--- src/rtl/mc_ctrl_fsm.sv ---
// Main control FSM of the multi-cycle MIPS32 core: sequences fetch, decode,
// execute, memory and writeback over the shared datapath with a memory ready handshake.
module mc_ctrl_fsm #(
  parameter int OP_W = 6,
  parameter int ST_W = 4
) (
  input  logic            CLK,
  input  logic            reset,
  input  logic [OP_W-1:0] opcode,
  input  logic [OP_W-1:0] func,
  input  logic            zero,
  input  logic            mem_ready,
  output logic [ST_W-1:0] state_out,
  output logic            PCWr,
  output logic            IRWr,
  output logic            RegWr,
  output logic            RegDst,
  output logic            MemtoReg,
  output logic            MemRd,
  output logic            MemWr,
  output logic            IorD,
  output logic            ALUSrcA,
  output logic [1:0]      ALUSrcB,
  output logic            ExtOp,
  output logic [3:0]      ALUOp,
  output logic [1:0]      PCSrc,
  output logic            halted,
  output logic            illegal
);

  typedef enum logic [ST_W-1:0] {
    S_IF  = 0,  S_ID  = 1,  S_EXR = 2,  S_WBR = 3,
    S_EXI = 4,  S_WBI = 5,  S_MA  = 6,  S_MRD = 7,
    S_WBL = 8,  S_MWR = 9,  S_BR  = 10, S_HALT = 11,
    S_ILL = 12
  } state_t;

  localparam logic [OP_W-1:0] OP_RTYPE = 6'b000000;
  localparam logic [OP_W-1:0] OP_ADDI  = 6'b001000;
  localparam logic [OP_W-1:0] OP_ORI   = 6'b001101;
  localparam logic [OP_W-1:0] OP_LW    = 6'b100011;
  localparam logic [OP_W-1:0] OP_SW    = 6'b101011;
  localparam logic [OP_W-1:0] OP_BEQ   = 6'b000100;
  localparam logic [OP_W-1:0] OP_J     = 6'b000010;
  localparam logic [OP_W-1:0] OP_HALT  = 6'b111111;

  localparam logic [3:0] ALU_ADD = 4'd0;
  localparam logic [3:0] ALU_SUB = 4'd1;
  localparam logic [3:0] ALU_AND = 4'd2;
  localparam logic [3:0] ALU_OR  = 4'd3;
  localparam logic [3:0] ALU_SLT = 4'd4;

  state_t     state;
  state_t     next_state;
  logic       func_ok;
  logic [3:0] func_aluop;

  // NOTE: sequential state uses non-blocking assignments so every flop samples pre-edge values.
  always_ff @(posedge CLK) begin
    if (!reset) state <= S_IF;
    else        state <= next_state;
  end

  always_comb begin
    func_ok    = 1'b1;
    func_aluop = ALU_ADD;
    case (func)
      6'b100000: func_aluop = ALU_ADD;
      6'b100010: func_aluop = ALU_SUB;
      6'b100100: func_aluop = ALU_AND;
      6'b100101: func_aluop = ALU_OR;
      6'b101010: func_aluop = ALU_SLT;
      default:   func_ok    = 1'b0;
    endcase
  end

  // NOTE: every output is given a default before the case so no path can infer a latch.
  always_comb begin
    next_state = state;
    PCWr     = 1'b0;
    IRWr     = 1'b0;
    RegWr    = 1'b0;
    RegDst   = 1'b0;
    MemtoReg = 1'b0;
    MemRd    = 1'b0;
    MemWr    = 1'b0;
    IorD     = 1'b0;
    ALUSrcA  = 1'b0;
    ALUSrcB  = 2'b00;
    ExtOp    = 1'b1;
    ALUOp    = ALU_ADD;
    PCSrc    = 2'b00;
    halted   = 1'b0;
    illegal  = 1'b0;

    // Reset low leaves every output at its default, which also aborts a pending access.
    if (reset) begin
      case (state)
        S_IF: begin
          MemRd   = 1'b1;
          ALUSrcB = 2'b01;
          IRWr    = mem_ready;
          PCWr    = mem_ready;
          if (mem_ready) next_state = S_ID;
        end
        S_ID: begin
          ALUSrcB = 2'b11;
          case (opcode)
            OP_RTYPE:        next_state = func_ok ? S_EXR : S_ILL;
            OP_ADDI, OP_ORI: next_state = S_EXI;
            OP_LW, OP_SW:    next_state = S_MA;
            OP_BEQ:          next_state = S_BR;
            OP_J: begin
              PCWr       = 1'b1;
              PCSrc      = 2'b10;
              next_state = S_IF;
            end
            OP_HALT:         next_state = S_HALT;
            default:         next_state = S_ILL;
          endcase
        end
        S_EXR: begin
          ALUSrcA    = 1'b1;
          ALUOp      = func_aluop;
          next_state = S_WBR;
        end
        S_WBR: begin
          RegWr      = 1'b1;
          RegDst     = 1'b1;
          next_state = S_IF;
        end
        S_EXI: begin
          ALUSrcA = 1'b1;
          ALUSrcB = 2'b10;
          if (opcode == OP_ORI) begin
            ExtOp = 1'b0;
            ALUOp = ALU_OR;
          end
          next_state = S_WBI;
        end
        S_WBI: begin
          RegWr      = 1'b1;
          next_state = S_IF;
        end
        S_MA: begin
          ALUSrcA    = 1'b1;
          ALUSrcB    = 2'b10;
          next_state = (opcode == OP_SW) ? S_MWR : S_MRD;
        end
        S_MRD: begin
          MemRd = 1'b1;
          IorD  = 1'b1;
          if (mem_ready) next_state = S_WBL;
        end
        S_WBL: begin
          RegWr      = 1'b1;
          MemtoReg   = 1'b1;
          next_state = S_IF;
        end
        S_MWR: begin
          MemWr = 1'b1;
          IorD  = 1'b1;
          if (mem_ready) next_state = S_IF;
        end
        S_BR: begin
          ALUSrcA    = 1'b1;
          ALUOp      = ALU_SUB;
          PCSrc      = 2'b01;
          PCWr       = zero;
          next_state = S_IF;
        end
        S_HALT:  halted  = 1'b1;
        S_ILL:   illegal = 1'b1;
        default: next_state = S_IF;
      endcase
    end
  end

  assign state_out = reset ? state : '0;

endmodule
--- config.mk ---
export PLATFORM = ihp-sg13g2
export DESIGN_NAME = mc_ctrl_fsm
export DESIGN_NICKNAME = d
export VERILOG_FILES = /design/src/rtl/mc_ctrl_fsm.sv
export SDC_FILE = /design/constraint.sdc
export NUM_CORES = 1
export LEC_CHECK = 0
export BUFFER_PORTS_ARGS = -buffer_cell sg13g2_buf_2
export CAP_MARGIN = 20
export CORE_MARGIN = 17
export CORE_UTILIZATION = 40
export DETAILED_ROUTE_END_ITERATION = 16
export GPL_TIMING_DRIVEN = 1
export PLACE_DENSITY_LB_ADDON = 0.2
export RECOVER_POWER = 100
export SLEW_MARGIN = 20
export SYNTH_ARGS = -nofsm -noshare
export SYNTH_HDL_FRONTEND = slang
export SYNTH_SLANG_ARGS = --single-unit
--- constraint.sdc ---
create_clock -name CLK -period 1.9 [get_ports CLK]
set_input_delay 0.095 -clock CLK [delete_from_list [all_inputs] [get_ports CLK]]
set_output_delay 0.095 -clock CLK [all_outputs]
set_load 0.005 [all_outputs]
Word-level counts from Yosys, hierarchy flattened --
Cells that the tools add are included.
Word-level totals: flip-flop bits (word level) 4, bits of input ports 16, word-level logic and storage cells 85
Cells by class: eq/ne operators 27, muxes and demuxes 44, bitwise operators 1, reduce and logical (&&, ||, !) cells 12
Operators with widths (count):
- 6-bit == test, second input constant | 8
- 4-bit case mux with 8 select lines | 1
- 4-bit 2-to-1 mux | 7
- 1-bit 2-to-1 mux | 26
- 4-bit case mux with 6 select lines | 1
- 4-bit == test, second input constant | 5
- 4-bit by 3-bit == test with 1-bit output, second input constant | 4
- 6-bit by 4-bit == test with 1-bit output, second input constant | 2
- 3-bit case mux with 4 select lines | 1
- 4-bit case mux with 3 select lines | 1
- 2-bit OR reduction | 6
- 4-bit by 2-bit == test with 1-bit output, second input constant | 2
- 2-bit 2-to-1 mux | 4
- 6-bit by 2-bit == test with 1-bit output, second input constant | 1
- 6-bit by 3-bit == test with 1-bit output, second input constant | 1
- 6-bit zero test | 1
- 2-bit != test, second input constant | 3
- 2-bit case mux with 3 select lines | 1
- 5-bit OR reduction | 1
- 4-bit by 1-bit == test with 1-bit output, second input constant | 1
- 4-bit zero test | 1
- 2-bit case mux with 2 select lines | 1
- 4-bit AND reduction | 1
- 4-bit OR reduction | 1
- 3 further kinds | 3

Depth between registers and ports, before layout --
Gate-level depths: netlist of run 1.
word-level depth 6, mapped depth 7

Least setup slack after synthesis of run 1 --
No wires, ideal clock.
path kind register -> output, start point reg state[0], end point out PCWr, arrival time 0.757 ns, data required time 1.805 ns, setup slack 1.048 ns, stages on the path, launching flop included 7, buffers on the path 1, path through dfrbpq_1 buf_8 inv_2 nor2_1 nand3_1 nor4_1 nand2b_1
Between the ends: cells in the longest elaborated chain, start to end 3
RTL lines:
- start, declared | RTL line 53 | state_t state;
- start signal, assigned | RTL line 61 | else state <= next_state;
- 4-bit == test, or another cell as far along | RTL line 98 | case (state)
- 1-bit case mux with 3 select lines (*) | RTL line 98
- 1-bit 2-to-1 mux (*) | RTL line 97 | if (reset) begin
- end, declared | RTL line 14 | output logic PCWr,
Mark *: on every way between the ends. The rest lies on a longest branch, timed or not.

Final worst setup path of run 1 --
start point reg state[1], end point out ALUOp[2]
Between the ends: cells in the longest elaborated chain, start to end 3
RTL lines:
- 4-bit == test, or another cell as far along | RTL line 98
- 4-bit case mux with 3 select lines (*) | RTL line 98
- 4-bit 2-to-1 mux (*) | RTL line 97
- end, declared | RTL line 25 | output logic [3:0] ALUOp,
Marks and branches as above.

==> impl_metrics.ini, run 1 <==
[synthesis]
ys.flop_type = dfrbpq_1
synth_seq_cells = 4
synth_top_area_frac = 0.127
netlist_instances = 149
ys_seq_area_frac = 0.127
ys_types = 30
synth_largest_area_cell = dfrbpq_1
ys_warn_count = 1
synth.area.top_cells = dfrbpq_1, nor2_1, o21ai_1
synth_area_per_cell_sq_um = 10.3
synth.cell_area_sq_um = 1540

[cts]
clock_path_buffers = 2
hold_buffers = 0
cts_resized = 0
clk_pin_slew_ns = 0.03
post-cts-setup-buffers = 0
cts_buffers = 3
clkLatencyLatePin_ns = 0.14
ctsHtreeMaxLevel = 1
clock_sinks = 4
cts-root-buf = buf_2
cts_tree = done

[global_route]
grt_max_degree = 9
grt_pass1_wl_microns = 6440
grt_pass1_vias = 1076
grt_util_all_layers = 0.0606
antenna_found_initial = 0
grt_overflow = 0

[die]
fp.dieH_microns = 96.0
die-area_sq_um = 9220
num_rows = 15
coreArea_sq_um = 3480
die_width_microns = 96.0
tap_cells = 0
start_util = 0.442
io_pins = 40

[detailed_routing]
wl_metal2_microns = 2310
maxUsedRoutingLayer = Metal4
wl_metal4_microns = 113
post_drt_wl_per_cell_microns = 20.6
drt_iter0_drc = 80
drc = 0
wl_metal3_microns = 1560
via_per_inst = 5.73
vias = 1106
routed_wl_microns = 3980
postRouteAntennaNets = 0
firstDrtPassIters = 4

[sta]
drv_fanout = 0
rsz0062_at_grt = false
finalCritPeriodShare = 0.690
fmax_mhz = 763
clock_skew_ns = 0.000795
drv_slew = 0
min_period_ns = 1.31
tightest_slew_ns = 0.208
tns_ns = 0
relSlewSlack = 0.917
hold_viol_final = 0
finalSetupViolations = 0

[outcome]
status = complete, no violations

[placed_design]
dpl_cell_area_sq_um = 1840
portBuffers = 38
hpwl_microns = 3420
gp_congestion = 0.523

[critical_path]
crit_path_end_kind = output pin
arrival_ns = 1.22
critPathKind = reg -> out
cp.required_ns = 1.80
cp-start-kind = flip-flop
path_max_fanout = 8

[layout]
antenna_cells = 0
fillerInstances = 252
syn2layout_area_growth_pct = 19.3
largest-register = state
largest_reg_flops = 4
stdcell_area_sq_um = 1840
multi_input_comb_area_sq_um = 1150
nets = 211
ff_latch_area_sq_um = 196
reg.largest.list = state x4
layout-drive-gt1-share = 0.155

[power_and_ir_drop]
p_leak_nw = 103
ir_drop_uv = 2970
p_per_area_nw_per_um2 = 241

[worst_hold_path]
min_path_type = in -> reg

[run]
cap_violations = 0
area by class of cell:
| class | count | share of cell area |
|---|---|---|
| repair buffers | 47 | 0.210 |
| tie cells | 5 | 0.0198 |
| multi-input cells | 127 | 0.627 |
| inverters | 7 | 0.0208 |
| clock buffers | 3 | 0.0148 |
| flip-flops and latches | 4 | 0.107 |
synth_stat cells, types with 3 or more instances:
cell type / instances
nand2_1: 15
nor2_1: 20
dfrbpq_1: 4
nor2b_1: 3
a21oi_1: 15
a22oi_1: 3
o21ai_1: 16
nand3_1: 7
or2_1: 4
and2_1: 6
nor3_1: 12
inv_1: 6
nand2b_1: 11
buf_4: 4
critical path: stages (launching register included):
cell and delay, ns:
dfrbpq_1 0.23, buf_1 0.17, nand2b_1 0.21, nor2_1 0.10, nand3_1 0.12, nor4_1 0.15
buf_1 0.11
final timing paths:
check                           endpoint  startpoint  slack (ns)  depth (start not counted)
worst max-delay path            ALUOp[2]    state[1]        0.59                          6
worst min-delay path            state[1]   opcode[4]        0.26                          4
worst max register to register  state[2]    state[1]        0.82                          5
worst min register to register  state[1]    state[1]        0.43                          3
metal layers:
metal | global-route usage | up-vias
Metal1 | - | 596
Metal2 | 0.171 | 477
Metal3 | 0.0835 | 33
Metal4 | 0 | 0
Metal5 | 0 | -
logic make-up after synthesis:
logic type	Yosys count	share of synthesized area
xor+xnor	2	0.0189
other cells	2	0.00943
simple gates	89	0.509
flops	4	0.127
mux	1	0.0118
compound gates	35	0.212
buf+inv	16	0.111
through the flow:
stage / instances / setup slack (ns) / util / power (mW) / hold slack [ns]
after floorplan: 152 / 1.05 / - / 0.336 / 0.221
after global placement: 190 / 0.789 / 0.528 / 0.390 / 0.393
after detailed placement: 190 / 0.766 / 0.528 / 0.398 / 0.399
after CTS: 193 / 0.611 / 0.536 / 0.453 / 0.252
after global routing: 193 / 0.475 / 0.527 / 0.485 / 0.268
final: 193 / 0.589 / 0.527 / 0.443 / 0.255
cells in the final DEF, fill, tap and decap left out, drive strengths merged:
cell     n
nor2    20
nand4    2
xnor2    2
nand2   15
a22oi    3
o21ai   16
dfrbpq   4
and3     2
buf     50
tiehi    4
or2      4
and4     1
nor2b    3
nor4     2
and2     6
nor3    12
or3      1
nand2b  12
a21o     1
nand3b   2
tielo    1
nand3    7
a21oi   15
inv      7
mux2     1
report_power, final:
group / switching (mW) / internal (mW) / total (mW)
clock network: 0.0227 / 0.0308 / 0.0536
logic: 0.141 / 0.101 / 0.242
registers: 0.0130 / 0.134 / 0.147
(Power assumes the default switching activity.)
==> inputs of run 2 (changes only) <==
- clock period: 1.9 -> 1.35 ns (I/O delays scaled with it)
==> run 2 against run 1 <==
Net effect:
- clock-buffer cell count stayed put
- sequential share of layout area fell by 0.11 points
- die area did not move
- final cell count up 1.0%
- first-iteration DRC count grew 43%
- register-to-register slack got worse by 0.48 ns
- via count is 1.6% higher
- total power increased by 41%
- critical path type unchanged
- largest power group unchanged
==> impl_metrics.ini, run 2 (same netlist as run 1, synthesis figures left out) <==
[global_route]
grt_use_metal4 = 0
grt_overflow = 0
grt_util_all_layers = 0.0602
metal2_usage = 0.164
grt_max_degree = 9
antenna_found_initial = 0
use_metal3 = 0.0874
grt_pass1_wl_microns = 6450
grt_pass1_vias = 1057
grt-busiest-layer = Metal2

[die]
io_pins = 40
die_width_microns = 96.0
num_rows = 15
coreArea_sq_um = 3480
die-area_sq_um = 9220
tap_cells = 0
fp.dieH_microns = 96.0
start_util = 0.442

[layout]
final_util = 0.533
largest-register = state
reg.largest.list = state x4
largest_reg_flops = 4
stdcell_area_sq_um = 1860
syn2layout_area_growth_pct = 20.6
mostFrequentLayoutCells = buf_2, buf_1, nor2_1
fillerInstances = 243
antenna_cells = 0
final_cells = 195
nets = 213
final_common_cell = buf_2
layout-drive-gt1-share = 0.159

[cts]
cts_buffers = 3
clock_sinks = 4
clock_path_buffers = 2
clk_pin_slew_ns = 0.03
ctsHtreeMaxLevel = 1
clkLatencyLatePin_ns = 0.14
hold_buffers = 0
cts_tree = done
post-cts-setup-buffers = 0
cts-root-buf = buf_2
cts_resized = 0

[placed_design]
portBuffers = 38
dpl_cell_area_sq_um = 1850
gp_congestion = 0.522
numPlacedInstances = 192
hpwl_microns = 3390

[critical_path]
crit_path_end_kind = output pin
critPathKind = reg -> out
arrival_ns = 1.08
cp-start-kind = flip-flop
path_max_fanout = 7
cp.required_ns = 1.28

[sta]
min_period_ns = 1.15
drv_fanout = 0
relSlewSlack = 0.922
clock_skew_ns = 0.000548
tns_ns = 0
drv_slew = 0
finalSetupViolations = 0
rsz0062_at_grt = false
finalCritPeriodShare = 0.852
tightest_slew_ns = 0.196
hold_viol_final = 0
fmax_mhz = 870

[detailed_routing]
vias = 1124
post_drt_wl_per_cell_microns = 20.3
firstDrtPassIters = 4
drc = 0
postRouteAntennaNets = 0
routed_wl_microns = 3970
drt_iter0_drc = 114
via_per_inst = 5.76

[power_and_ir_drop]
ir_drop_uv = 4090
total_power_mw = 0.627
p_per_area_nw_per_um2 = 338
p_leak_nw = 104

[worst_hold_path]
min_path_type = in -> reg

[run]
cap_violations = 0

[outcome]
status = complete, no violations
-- run 2: changes by cell type in the layout (fill, tap and decap cells not counted) --
| cell | previous run | this run |
|---|---|---|
| nand2b_1 | 12 | 11 |
| inv_2 | 0 | 1 |
| nand2b_2 | 0 | 1 |
| buf_2 | 28 | 27 |
| buf_1 | 22 | 25 |
| inv_1 | 7 | 6 |
-- run 2: metal layers --
metal / vias up / routed length [microns]
Metal1: 596 / -
Metal2: 501 / 2220
Metal3: 27 / 1630
Metal4: 0 / 109
Metal5: - / 0
-- run 2: path summary, 6_finish.rpt --
kind / startpoint / end / slack, ns / cells after the start
worst max-delay path: state[1] / ALUOp[2] / 0.20 / 6
worst min-delay path: opcode[4] / state[1] / 0.25 / 4
worst min register to register: state[1] / state[3] / 0.49 / 3
worst max register to register: state[1] / state[3] / 0.34 / 5
-- run 2: per-stage QoR --
stage | hold slack, ns | setup WS, ns
after global placement | 0.336 | 0.360
after detailed placement | 0.343 | 0.349
after CTS | 0.242 | 0.202
after global routing | 0.288 | 0.0767
final | 0.246 | 0.200
after floorplan | 0.166 | 0.526
-- run 2: layout make-up --
cell class	instances	area (sq um)	share of cell area
Tie cell	5	36.3	0.0196
Timing Repair Buffer	49	399	0.215
Sequential cell	4	196	0.106
Clock buffer	3	27.2	0.0147
Multi-Input combinational cell	127	1160	0.624
Inverter	7	39.9	0.0215
-- run 2: power by group --
part	switching [mW]	internal, mW
Combinational	0.200	0.148
Clock	0.0292	0.0433
Sequential	0.0177	0.189
Total	0.246	0.380
-- run 2: worst max-delay path, stage by stage (launching register included) --
cell and delay (ns):
dfrbpq_1 0.22, buf_1 0.14, nand2b_2 0.12, nor2_1 0.08, nand3_1 0.12, nor4_1 0.15
buf_2 0.12
==> inputs of run 3 (changes only) <==
- ABC_AREA: unset -> 1
- CORE_AREA: unset -> 17 17 80 83
- CORE_MARGIN: 17 -> unset
- CORE_UTILIZATION: 40 -> unset
- DIE_AREA: unset -> 0 0 97 100
==> run 3 against run 2 <==
Net effect:
- cell area fell by 7.0%
- critical endpoint is now ALUOp[0]
- fmax fell by 4.3%
- critical path type unchanged
- largest power group unchanged
- global-route usage fell by 0.52 points
- core utilization fell by 7.6 points
==> impl_metrics.ini, run 3 <==
[placed_design]
portBuffers = 38
gp_congestion = 0.489
hpwl_microns = 3340
dpl_cell_area_sq_um = 1740

[critical_path]
regToRegEndpoint = state[1]
cp-endpoint = ALUOp[0]
cp-start-kind = flip-flop
critPathKind = reg -> out
crit_path_end_kind = output pin
r2r_cells = 8
crit_path_start = state[0]
r2r_slack_ns = 0.17
path_max_fanout = 6
r2r-start = state[2]
arrival_ns = 1.13
cp.required_ns = 1.28

[synthesis]
synth_top_area_frac = 0.163
synth_largest_area_cell = nand2_1
synth_seq_cells = 4
ys_seq_area_frac = 0.142
synth_area_per_cell_sq_um = 9.23
synth.cell_area_sq_um = 1380
ys_types = 24
yosysMostFrequentCell = nand2_1
netlist_instances = 150
ys_warn_count = 1
ys.flop_type = dfrbpq_1
synth.area.top_cells = nand2_1, nor2_1, dfrbpq_1
synth_commonest_cells = nand2_1, nor2_1, inv_1

[layout]
largest-register = state
syn2layout_area_growth_pct = 24.6
mostFrequentLayoutCells = nand2_1, nor2_1, buf_2
layout-drive-gt1-share = 0.197
antenna_cells = 0
nets = 211
stdcell_area_sq_um = 1730
reg.largest.list = state x4
largest_reg_flops = 4

[cts]
cts-root-buf = buf_2
cts_buffers = 3
hold_buffers = 0
post-cts-setup-buffers = 0
clkLatencyLatePin_ns = 0.14
cts_tree = done
clock_path_buffers = 2
clock_sinks = 4
clk_pin_slew_ns = 0.03
ctsHtreeMaxLevel = 1

[die]
coreArea_sq_um = 3770
io_pins = 40
fp.dieH_microns = 100
start_util = 0.367
num_rows = 16
die-area_sq_um = 9700
die_width_microns = 97
tap_cells = 0

[global_route]
antenna_found_initial = 0
grt-busiest-layer = Metal2
grt_use_metal4 = 0
use_metal3 = 0.0851
grt_overflow = 0
metal2_usage = 0.143
grt_pass1_wl_microns = 5810
grt_pass1_vias = 1007
grt_max_degree = 9
grt_util_all_layers = 0.0549

[sta]
relSlewSlack = 0.924
rsz0062_at_grt = false
finalCritPeriodShare = 0.890
clock_skew_ns = 0.00328
finalSetupViolations = 0
tightest_slew_ns = 0.191
min_period_ns = 1.20
drv_fanout = 0
tns_ns = 0
fmax_mhz = 832
hold_viol_final = 0
drv_slew = 0

[detailed_routing]
post_drt_wl_per_cell_microns = 19.2
drt_iter0_drc = 64
via_per_inst = 5.17
routed_wl_microns = 3700
postRouteAntennaNets = 0
firstDrtPassIters = 4
vias = 997
drc = 0

[power_and_ir_drop]
ir_drop_uv = 5650
p_per_area_nw_per_um2 = 434
p_leak_nw = 129
total_power_mw = 0.749

[run]
cap_violations = 0

[outcome]
status = complete, no violations

[worst_hold_path]
min_path_type = in -> reg
-- run 3: cell types whose count changed after synthesis, sizes merged, moves of 7 or more --
cell / change
nor2: +16
buf: -7
nand2b: -10
inv: +18
nand2: +21
o21ai: -10
-- run 3: layout make-up --
cell class | count | area [sq um]
fill | 273 | 2050
clock buffer | 3 | 27.2
inverter | 25 | 156
tie | 5 | 36.3
multi-input combinational | 117 | 983
sequential | 4 | 198
timing repair buffer | 39 | 325
-- run 3: cells by family after synthesis --
kind of cell    after synthesis  synth area share
compound gates               18             0.128
buf+inv                      27             0.125
flops                         4             0.142
other cells                   2            0.0105
simple gates                 99             0.595
-- run 3: layer usage --
metal	wire length, microns	up-vias	part of all wire
Metal5	0	-	0
Metal4	26	0	0.0070
Metal3	1610	10	0.44
Metal2	2060	433	0.56
Metal1	-	554	-
-- run 3: power by group --
group	switching, mW	internal, mW
clock network	0.0299	0.0433
logic	0.250	0.158
registers	0.0532	0.215
-- run 3: how the worst min path moves through the flow --
stage,to,slack (ns),from,cells past startpoint
CTS,state[0],0.20,reset,3
floorplan,IRWr,0.21,mem_ready,2
global route,state[0],0.23,reset,3
finish,state[0],0.19,reset,3
global placement,PCWr,0.34,zero,4
detailed placement,state[0],0.34,reset,3
-- run 3: repair_timing --
action	CTS	global route
setup endpoints to repair	0	2
endpoints found under the hold margin	0	0
gates resized for setup	0	1
-- run 3: metrics by stage --
step           setup slack (ns)   util  hold WS (ns)  instances
3_5_place_dp              0.276  0.462         0.342        190
6_report                  0.149  0.457         0.194        193
5_1_grt                  0.0323  0.457         0.233        193
3_3_place_gp              0.266  0.462         0.338        190
2_1_floorplan             0.417      -         0.206        153
4_1_cts                   0.123  0.469         0.198        193
-- run 3: worst max-delay path: stages (launching register included) --
cell	delay, ns
dfrbpq_1	0.24
nor2_1	0.12
inv_1	0.09
nor2_1	0.09
inv_1	0.11
nor2_1	0.09
a221oi_1	0.08
nor2_1	0.09
buf_1	0.10
